===== src/rtl/instr_encoder_loader.sv =====
// Instruction encoder/loader: packs symbolic instruction beats into 32-bit words and writes them into
// instruction memory from address 0. Optional macro HALT_APPEND_EN appends a 32'hFFFF_FFFF terminator word.
module instr_encoder_loader #(
    parameter int ADDR_WIDTH = 8
) (
    input  logic                  clk,
    input  logic                  rst_n,
    input  logic                  start,
    input  logic                  in_valid,
    output logic                  in_ready,
    input  logic [2:0]            in_kind,
    input  logic [4:0]            in_rs,
    input  logic [4:0]            in_rt,
    input  logic [4:0]            in_rd,
    input  logic [5:0]            in_funct,
    input  logic [15:0]           in_imm,
    input  logic                  in_last,
    output logic                  imem_we,
    output logic [ADDR_WIDTH-1:0] imem_addr,
    output logic [31:0]           imem_wdata,
    output logic [ADDR_WIDTH:0]   count,
    output logic                  done,
    output logic                  err_illegal,
    output logic                  err_full
);
    localparam logic [ADDR_WIDTH:0] DEPTH_V = {1'b1, {ADDR_WIDTH{1'b0}}};
    localparam logic [ADDR_WIDTH:0] LAST_V  = {1'b0, {ADDR_WIDTH{1'b1}}};
    localparam logic [ADDR_WIDTH:0] ONE_V   = {{ADDR_WIDTH{1'b0}}, 1'b1};

    typedef enum logic [1:0] {
        ST_IDLE = 2'd0,
        ST_LOAD = 2'd1,
        ST_END  = 2'd2
`ifdef HALT_APPEND_EN
        , ST_HALT = 2'd3
`endif
    } state_t;

`ifdef HALT_APPEND_EN
    localparam logic [31:0] HALT_WORD = 32'hFFFF_FFFF;
    localparam state_t ST_AFTER_LAST = ST_HALT;
`else
    localparam state_t ST_AFTER_LAST = ST_END;
`endif

    function automatic logic [31:0] encode_word(
        input logic [2:0]  kind,
        input logic [4:0]  rs,
        input logic [4:0]  rt,
        input logic [4:0]  rd,
        input logic [5:0]  funct,
        input logic [15:0] imm
    );
        logic [31:0] word;
        case (kind)
            3'd0:    word = {6'b000000, rs, rt, rd, 5'b00000, funct};
            3'd1:    word = {6'b000001, rs, rt, imm};
            3'd2:    word = {6'b000010, rs, rt, imm};
            3'd3:    word = {6'b000011, rs, rt, imm};
            3'd4:    word = {6'b000100, rs, rt, imm};
            default: word = 32'h0000_0000;
        endcase
        return word;
    endfunction

    state_t              state_r;
    state_t              state_nxt_s;
    logic [ADDR_WIDTH:0] wptr_r;
    logic [ADDR_WIDTH:0] count_r;
    logic                in_ready_s;
    logic                accept_s;
    logic                legal_s;
    logic                wr_s;
    logic [31:0]         wdata_s;
    logic                clear_s;
    logic                set_ill_s;
    logic                set_full_s;
    logic                imem_we_r;
    logic [ADDR_WIDTH-1:0] imem_addr_r;
    logic [31:0]         imem_wdata_r;
    logic                done_r;
    logic                err_ill_r;
    logic                err_full_r;

    assign in_ready_s = (state_r == ST_LOAD) && (count_r < DEPTH_V);
    assign accept_s   = in_valid && in_ready_s;
    assign legal_s    = (in_kind <= 3'd4);

    assign in_ready    = in_ready_s;
    assign imem_we     = imem_we_r;
    assign imem_addr   = imem_addr_r;
    assign imem_wdata  = imem_wdata_r;
    assign count       = count_r;
    assign done        = done_r;
    assign err_illegal = err_ill_r;
    assign err_full    = err_full_r;

    // State register
    always_ff @(posedge clk or negedge rst_n) begin
        if (!rst_n) begin
            state_r <= ST_IDLE;
        end else begin
            state_r <= state_nxt_s;
        end
    end

    // Next-state and per-cycle write/flag decisions
    always_comb begin
        state_nxt_s = state_r;
        wr_s        = 1'b0;
        wdata_s     = encode_word(in_kind, in_rs, in_rt, in_rd, in_funct, in_imm);
        clear_s     = 1'b0;
        set_ill_s   = 1'b0;
        set_full_s  = 1'b0;
        case (state_r)
            ST_IDLE: begin
                if (start) begin
                    state_nxt_s = ST_LOAD;
                    clear_s     = 1'b1;
                end else begin
                    state_nxt_s = ST_IDLE;
                end
            end
            ST_LOAD: begin
                if (accept_s) begin
                    wr_s      = legal_s;
                    set_ill_s = ~legal_s;
                    // A last beat ends normally even if it also fills memory.
                    if (in_last) begin
                        state_nxt_s = ST_AFTER_LAST;
                    end else if (legal_s && (count_r == LAST_V)) begin
                        state_nxt_s = ST_END;
                        set_full_s  = 1'b1;
                    end else begin
                        state_nxt_s = ST_LOAD;
                    end
                end else begin
                    state_nxt_s = ST_LOAD;
                end
            end
`ifdef HALT_APPEND_EN
            ST_HALT: begin
                wdata_s = HALT_WORD;
                if (count_r < DEPTH_V) begin
                    wr_s = 1'b1;
                end else begin
                    set_full_s = 1'b1;
                end
                state_nxt_s = ST_END;
            end
`endif
            ST_END: begin
                state_nxt_s = ST_IDLE;
            end
            default: begin
                state_nxt_s = ST_IDLE;
            end
        endcase
    end

    // Registered memory port, counters and sticky session flags
    always_ff @(posedge clk or negedge rst_n) begin
        if (!rst_n) begin
            imem_we_r    <= 1'b0;
            imem_addr_r  <= {ADDR_WIDTH{1'b0}};
            imem_wdata_r <= 32'h0000_0000;
            wptr_r       <= {(ADDR_WIDTH+1){1'b0}};
            count_r      <= {(ADDR_WIDTH+1){1'b0}};
            done_r       <= 1'b0;
            err_ill_r    <= 1'b0;
            err_full_r   <= 1'b0;
        end else begin
            imem_we_r <= wr_s;
            done_r    <= (state_r == ST_END);
            if (clear_s) begin
                wptr_r     <= {(ADDR_WIDTH+1){1'b0}};
                count_r    <= {(ADDR_WIDTH+1){1'b0}};
                err_ill_r  <= 1'b0;
                err_full_r <= 1'b0;
            end else begin
                if (wr_s) begin
                    imem_addr_r  <= wptr_r[ADDR_WIDTH-1:0];
                    imem_wdata_r <= wdata_s;
                    wptr_r       <= wptr_r + ONE_V;
                    count_r      <= count_r + ONE_V;
                end
                if (set_ill_s) begin
                    err_ill_r <= 1'b1;
                end
                if (set_full_s) begin
                    err_full_r <= 1'b1;
                end
            end
        end
    end

endmodule


===== config.mk =====
export PLATFORM = asap7
export DESIGN_NAME = instr_encoder_loader
export DESIGN_NICKNAME = d
export VERILOG_FILES = /design/src/rtl/instr_encoder_loader.sv
export SDC_FILE = /design/constraint.sdc
export NUM_CORES = 1
export LEC_CHECK = 0
export BUFFER_PORTS_ARGS = -buffer_cell BUFx2_ASAP7_75t_R
export CORE_ASPECT_RATIO = 0.75
export CORE_UTILIZATION = 57
export CORNER = BC
export CTS_CLUSTER_SIZE = 25
export DETAILED_ROUTE_END_ITERATION = 10
export PLACE_DENSITY = 0.9
export REMOVE_ABC_BUFFERS = 1
export SETUP_SLACK_MARGIN = 2.0
export SLEW_MARGIN = 20
export SYNTH_ARGS = -nofsm -noshare
export SYNTH_HDL_FRONTEND = slang
export SYNTH_SLANG_ARGS = --single-unit

===== constraint.sdc =====
# times in ps, capacitances in fF
create_clock -name clk -period 390 [get_ports clk]
set_clock_uncertainty 15 [all_clocks]
set_input_delay 117 -clock clk [delete_from_list [all_inputs] [get_ports clk]]
set_output_delay 117 -clock clk [all_outputs]
set_load 1 [all_outputs]

**Yosys cells after proc, flatten, opt, wreduce, memory -nomap -nowiden**

Cells that the tools add are included.

- Register bits after elaboration: 64
- Input bits: 45
- Output and inout port bits: 54
- Logic and storage cells: 55

- Add/subtract/negate cells: 2
- Order comparisons: 2
- Eq/ne operators: 7
- Multiplexer cells: 24
- Bitwise gates (word level): 2
- Reduce and logical (&&, ||, !) cells: 9

Operator list:

| cell | number |
|---|---|
| one-hot mux 29 bit (5 select lines) | 1 |
| 2-to-1 mux 9 bit | 4 |
| adder 9 x 1 -> 9 bit (second input constant) | 2 |
| 2-to-1 mux 1 bit | 15 |
| == test 9 x 8 -> 1 bit (second input constant) | 1 |
| < comparator 9 bit (second input constant) | 1 |
| == test 3 x 2 -> 1 bit (second input constant) | 2 |
| 2-to-1 mux 2 bit | 3 |
| nonzero test 2 bit | 3 |
| one-hot mux 2 bit (2 select lines) | 1 |
| == test 3 x 1 -> 1 bit (second input constant) | 1 |
| == test 3 bit (second input constant) | 1 |
| less-or-equal comparator 3 bit (second input constant) | 1 |
| logical AND 1 bit | 3 |
| logical NOT 3 bit | 1 |
| == test 2 x 1 -> 1 bit (second input constant) | 1 |
| == test 2 bit (second input constant) | 1 |
| logical NOT 2 bit | 1 |
| NOT 1 bit | 2 |
| AND reduction 2 bit | 1 |

**Logic depth before layout (Yosys ltp)**

- Depth in word-level cells: 8
- Gate-level depth with buffers: 7
- Gate-level depth less buffers: 5

**Worst setup path after synthesis**

No wires, ideal clock.

- Path kind: input-to-reg
- From: input in_kind[0]
- To: register imem_wdata_r[10], in the netlist imem_wdata[10]
- Setup time: 14.6 ps
- Arrival time: 237.5 ps
- Data required time: 360.4 ps
- Slack: 122.9 ps
- Stages on the path: 7
- Buffers on the path: 2
- Cell sequence: OA21x2 > OR4x1 > INVx2 > BUFx6f > BUFx4f > AND3x1 > AO21x2

- Longest elaborated chain between the ends: 4
- Elaborated cells between the ends (all ways): 10
- Classes of those cells: order compare (1); eq/ne (4); mux (3); reduce/logical (2)

RTL lines:

| element | RTL line | source |
|---|---|---|
| start: declaration | 11 | `input logic [2:0] in_kind,` |
| less-or-equal comparator 3 bit | 87 | `assign legal_s = (in_kind <= 3'd4);` |
| 2-to-1 mux 1 bit | 125 | `if (accept_s) begin` |
| 2-to-1 mux 1 bit | 115 | `case (state_r)` |
| AND reduction 2 bit (no source line) | - |  |
| end signal: assignment | 183 | `imem_wdata_r <= wdata_s;` |
| end: declaration | 80 | `logic [31:0] imem_wdata_r;` |

Several ways; a longest one is shown, not always the timed one.
A chain may end at the register's enable or synchronous reset.

**Worst setup path after layout**

- From: register state_r[0]
- To: output in_ready

- Longest elaborated chain between the ends: 2

RTL lines:

| element | RTL line | source |
|---|---|---|
| start: declaration | 66 | `state_t state_r;` |
| start signal: assignment | 103 | `state_r <= state_nxt_s;` |
| == test 2 x 1 -> 1 bit | 85 | `assign in_ready_s = (state_r == ST_LOAD) && (count_r < DEPTH_V);` |
| logical AND 1 bit | 85 |  |
| end: declaration | 10 | `output logic in_ready,` |

Every way passes these cells.

==> impl_results.md <==
* Vias in the first global route at ~3200
* Critical path's slowest cell: DFFASRHQNx1
* Die Width at approximately 12 µm
* Slew HR at 32.5%
* Post-CTS setup buffer count at 0
* CP Cell Sequence: INVx1, AND3x1, BUFx2
* Worst Max-Slew Pin Slew at 216 ps
* Crit path launch type: flop
* Post-synthesis adder-cell area fraction at 0%
* Clock Latency Late Sink at roughly 44 ps
* Post-synthesis xor/xnor area fraction at less than 1%
* Mapped Area at between 40 and 50 µm²
* 1st-iter DRT viols at 56
* Root Driver: BUFx2
* Final GP Congestion at roughly 0.56
* Max Buffers Root-to-Sink at 2
* R2R setup slack at between 100 and 150 ps
* Site Rows at 27
* Vias/cell at about 6.2
* Sequential share of the synthesized area at between 50 and 60%
* Max Cap Viol at 0
* PwrDens at 16800 nW/µm²
* Slew Limit Fails at 0
* Largest family of logic cells by synthesized area: compound AO/OA/AOI/OAI gates
* Post-synth ARST share at 100%
* Top-level I/O count at 99
* Simple-gate share of the synthesized area at roughly 17%
* Cell family with the largest share of critical-path delay: flip-flops
* CTS Buf Count at 9
* Top_reg_cell synth: DFFASRHQNx1
* Yosys top cell by area: DFFASRHQNx1
* Die Ht at around 9.6 µm
* Worst path max stage delay at slightly above 60 ps
* Final Core Density at between 70% and 80%
* DR vias at between 3000 and 4000
* Critical-path maximum fanout at 7
* Grt total ovfl at 0
* Synth Instances at about 310
* Final setup viols at 0
* Initial cell density of the core at between 50% and 60%
* Clock transition at the registers of the reported paths at ~23 ps
* Share of post-route cells with drive strength above 1 at about 37%
* Die area at ~120 µm²
* Synth warn at 1
* Tot GR Track Use at 9.65%
* LEAKAGE at approximately 0.026 µW
* # clock sinks at 60
* Post-synth top area share at 52.4%
* Diodes inserted at 0
* Maximum VDD drop at about 5.4 mV
* Final min period at 294 ps
* I/O Buffers at 95
* Maximum clock rate at roughly 3400 MHz
* Final Hold Violating Endpoints at 0
* Nets at ~510
* Synth cell count leaders: INVx1, DFFASRHQNx1, NAND2x1, AO21x1
* Final HPWL DP at ~660 µm
* Crit path DAT at between 150 and 200 ps
* Status: finished clean
* CP required at ~260 ps
* Post-route cell area at approximately 55 µm²
* Routed wire length at between 800 and 900 µm
* Largest net degree at the start of global routing at between 60 and 70
* Layout Area Growth over Synthesis at 27.3%
* HP Class: reg2reg
* Cts hold-fix bufs at 0
* DRC errors left at 0
* Seq cells post-synth at 60
* First-pass GRT wire length at about 1.4 mm
* Largest cells by area after synthesis: DFFASRHQNx1, INVx1, NAND2x1
* CP Buf/Inv Count at 2
* Antenna viol nets, final at 0
* Post-CTS sizing at 0
* Worst setup path class: reg2out
* DR pass1 iterations at 4
* Core area at ~73 µm²
* Period utilisation layout at about three quarters
* Compound-Gate Fraction of Synth Area at about a fifth
* CTS tree: done
* DP Area at roughly 53 µm²
* CP endpoint kind: primary output
* Wirelength per Cell at between 1.5 and 2 µm
* Most frequent cell after synthesis: INVx1
* Htree depth at 3
* Library cells used by synthesis at 29
* RSZ-0062 raised after global routing: no
* Post-Syn Area per Cell at between 0.1 and 0.15 µm²
[worst reg2reg max path, delay by kind of cell (launching register included)]
family | cells | stage delay [ps]
xor gates and xnor gates | 1 | 26
buffers and inverters | 3 | 85
DFF | 1 | 53
and+or+nand+nor | 2 | 49
[power breakdown]
group	switching, µW	leakage, µW	internal [µW]
Sequential	54.0	0.00672	324
Clock	85.1	0.00157	116
Combinational	166	0.0173	182
[through the flow]
| step | power [µW] | hold slack [ps] | setup slack (ps) | setup TNS, ps | std cells |
|---|---|---|---|---|---|
| 6_report | 927 | 24.4 | 96.2 | 0 | 519 |
| 5_1_grt | 957 | 25.6 | 88.3 | 0 | 519 |
| 4_1_cts | 931 | 24.6 | 95.5 | 0 | 519 |
| 3_5_place_dp | 734 | 24.3 | 70.1 | 0 | 503 |
| 3_3_place_gp | 727 | 24.3 | 73.6 | 0 | 503 |
| 2_1_floorplan | 600 | 23.0 | -25.7 | -558 | 352 |
[kinds of logic (layout without fill, tap and decap cells)]
logic type | after synthesis | in the layout
buffers and inverters | 87 | 183
flip-flops | 60 | 60
XOR/XNOR | 2 | 2
AND/OR/NAND/NOR | 83 | 83
other | 2 | 63
AO/OA/AOI/OAI | 74 | 74
[final timing paths]
kind                                            start  depth (start not counted)                    endpoint
max in group asynchronous                       rst_n                          1              done$_DFF_PN0_
min in group asynchronous                       rst_n                          1  imem_wdata[27]$_DFFE_PN0P_
max reg2reg                      state_r[1]$_DFF_PN0_                          6        count[0]$_DFFE_PN0P_
min                        imem_wdata[14]$_DFFE_PN0P_                          1  imem_wdata[14]$_DFFE_PN0P_
max                              state_r[0]$_DFF_PN0_                          3                    in_ready
min reg2reg                imem_wdata[14]$_DFFE_PN0P_                          1  imem_wdata[14]$_DFFE_PN0P_
[state kept, by name, summed over array words and instances, names as in the netlist]
name	cells
imem_addr	8
err_illegal	1
count	9
wptr_r	8
err_full	1
imem_we	1
state_r	2
done	1
imem_wdata	29
[layout make-up]
| class | count | area, µm² |
|---|---|---|
| multi-input cells | 159 | 16.0 |
| repair buffers | 97 | 7.16 |
| clock inverters | 1 | 0.0875 |
| clock buffers | 15 | 1.84 |
| flip-flops and latches | 60 | 22.7 |
| inverters | 70 | 3.08 |
| well taps | 54 | 1.57 |
| fillers | 392 | 17.9 |
| tie cells | 63 | 2.76 |
[per-layer routing]
metal / track usage [%] / wire (µm) / vias to the layer above
M1: - / - / 1221
M5: 4.66 / 57 / 0
M3: 18.7 / 411 / 256
M6: 0 / 0 / 0
M7: 0 / 0 / -
M2: 19.2 / 281 / 1702
M4: 5.25 / 125 / 61
[layout by cell type, fill, tap and decap left out, types with 3 or more instances in the layout]
master / netlist / routed
AOI21x1: 14 / 14
OR3x1: 10 / 10
TIELOx1: 1 / 3
NAND2x1: 21 / 21
INVx1: 69 / 69
BUFx2: 12 / 105
DFFASRHQNx1: 60 / 60
OR4x1: 6 / 6
OAI21x1: 9 / 9
OA21x2: 13 / 13
TIEHIx1: 1 / 60
OR2x2: 5 / 5
OA211x2: 14 / 14
AND3x1: 16 / 16
BUFx12: 0 / 4
AND2x2: 16 / 16
AO21x1: 17 / 17
NOR2x1: 5 / 5
(Power assumes the default switching activity.)
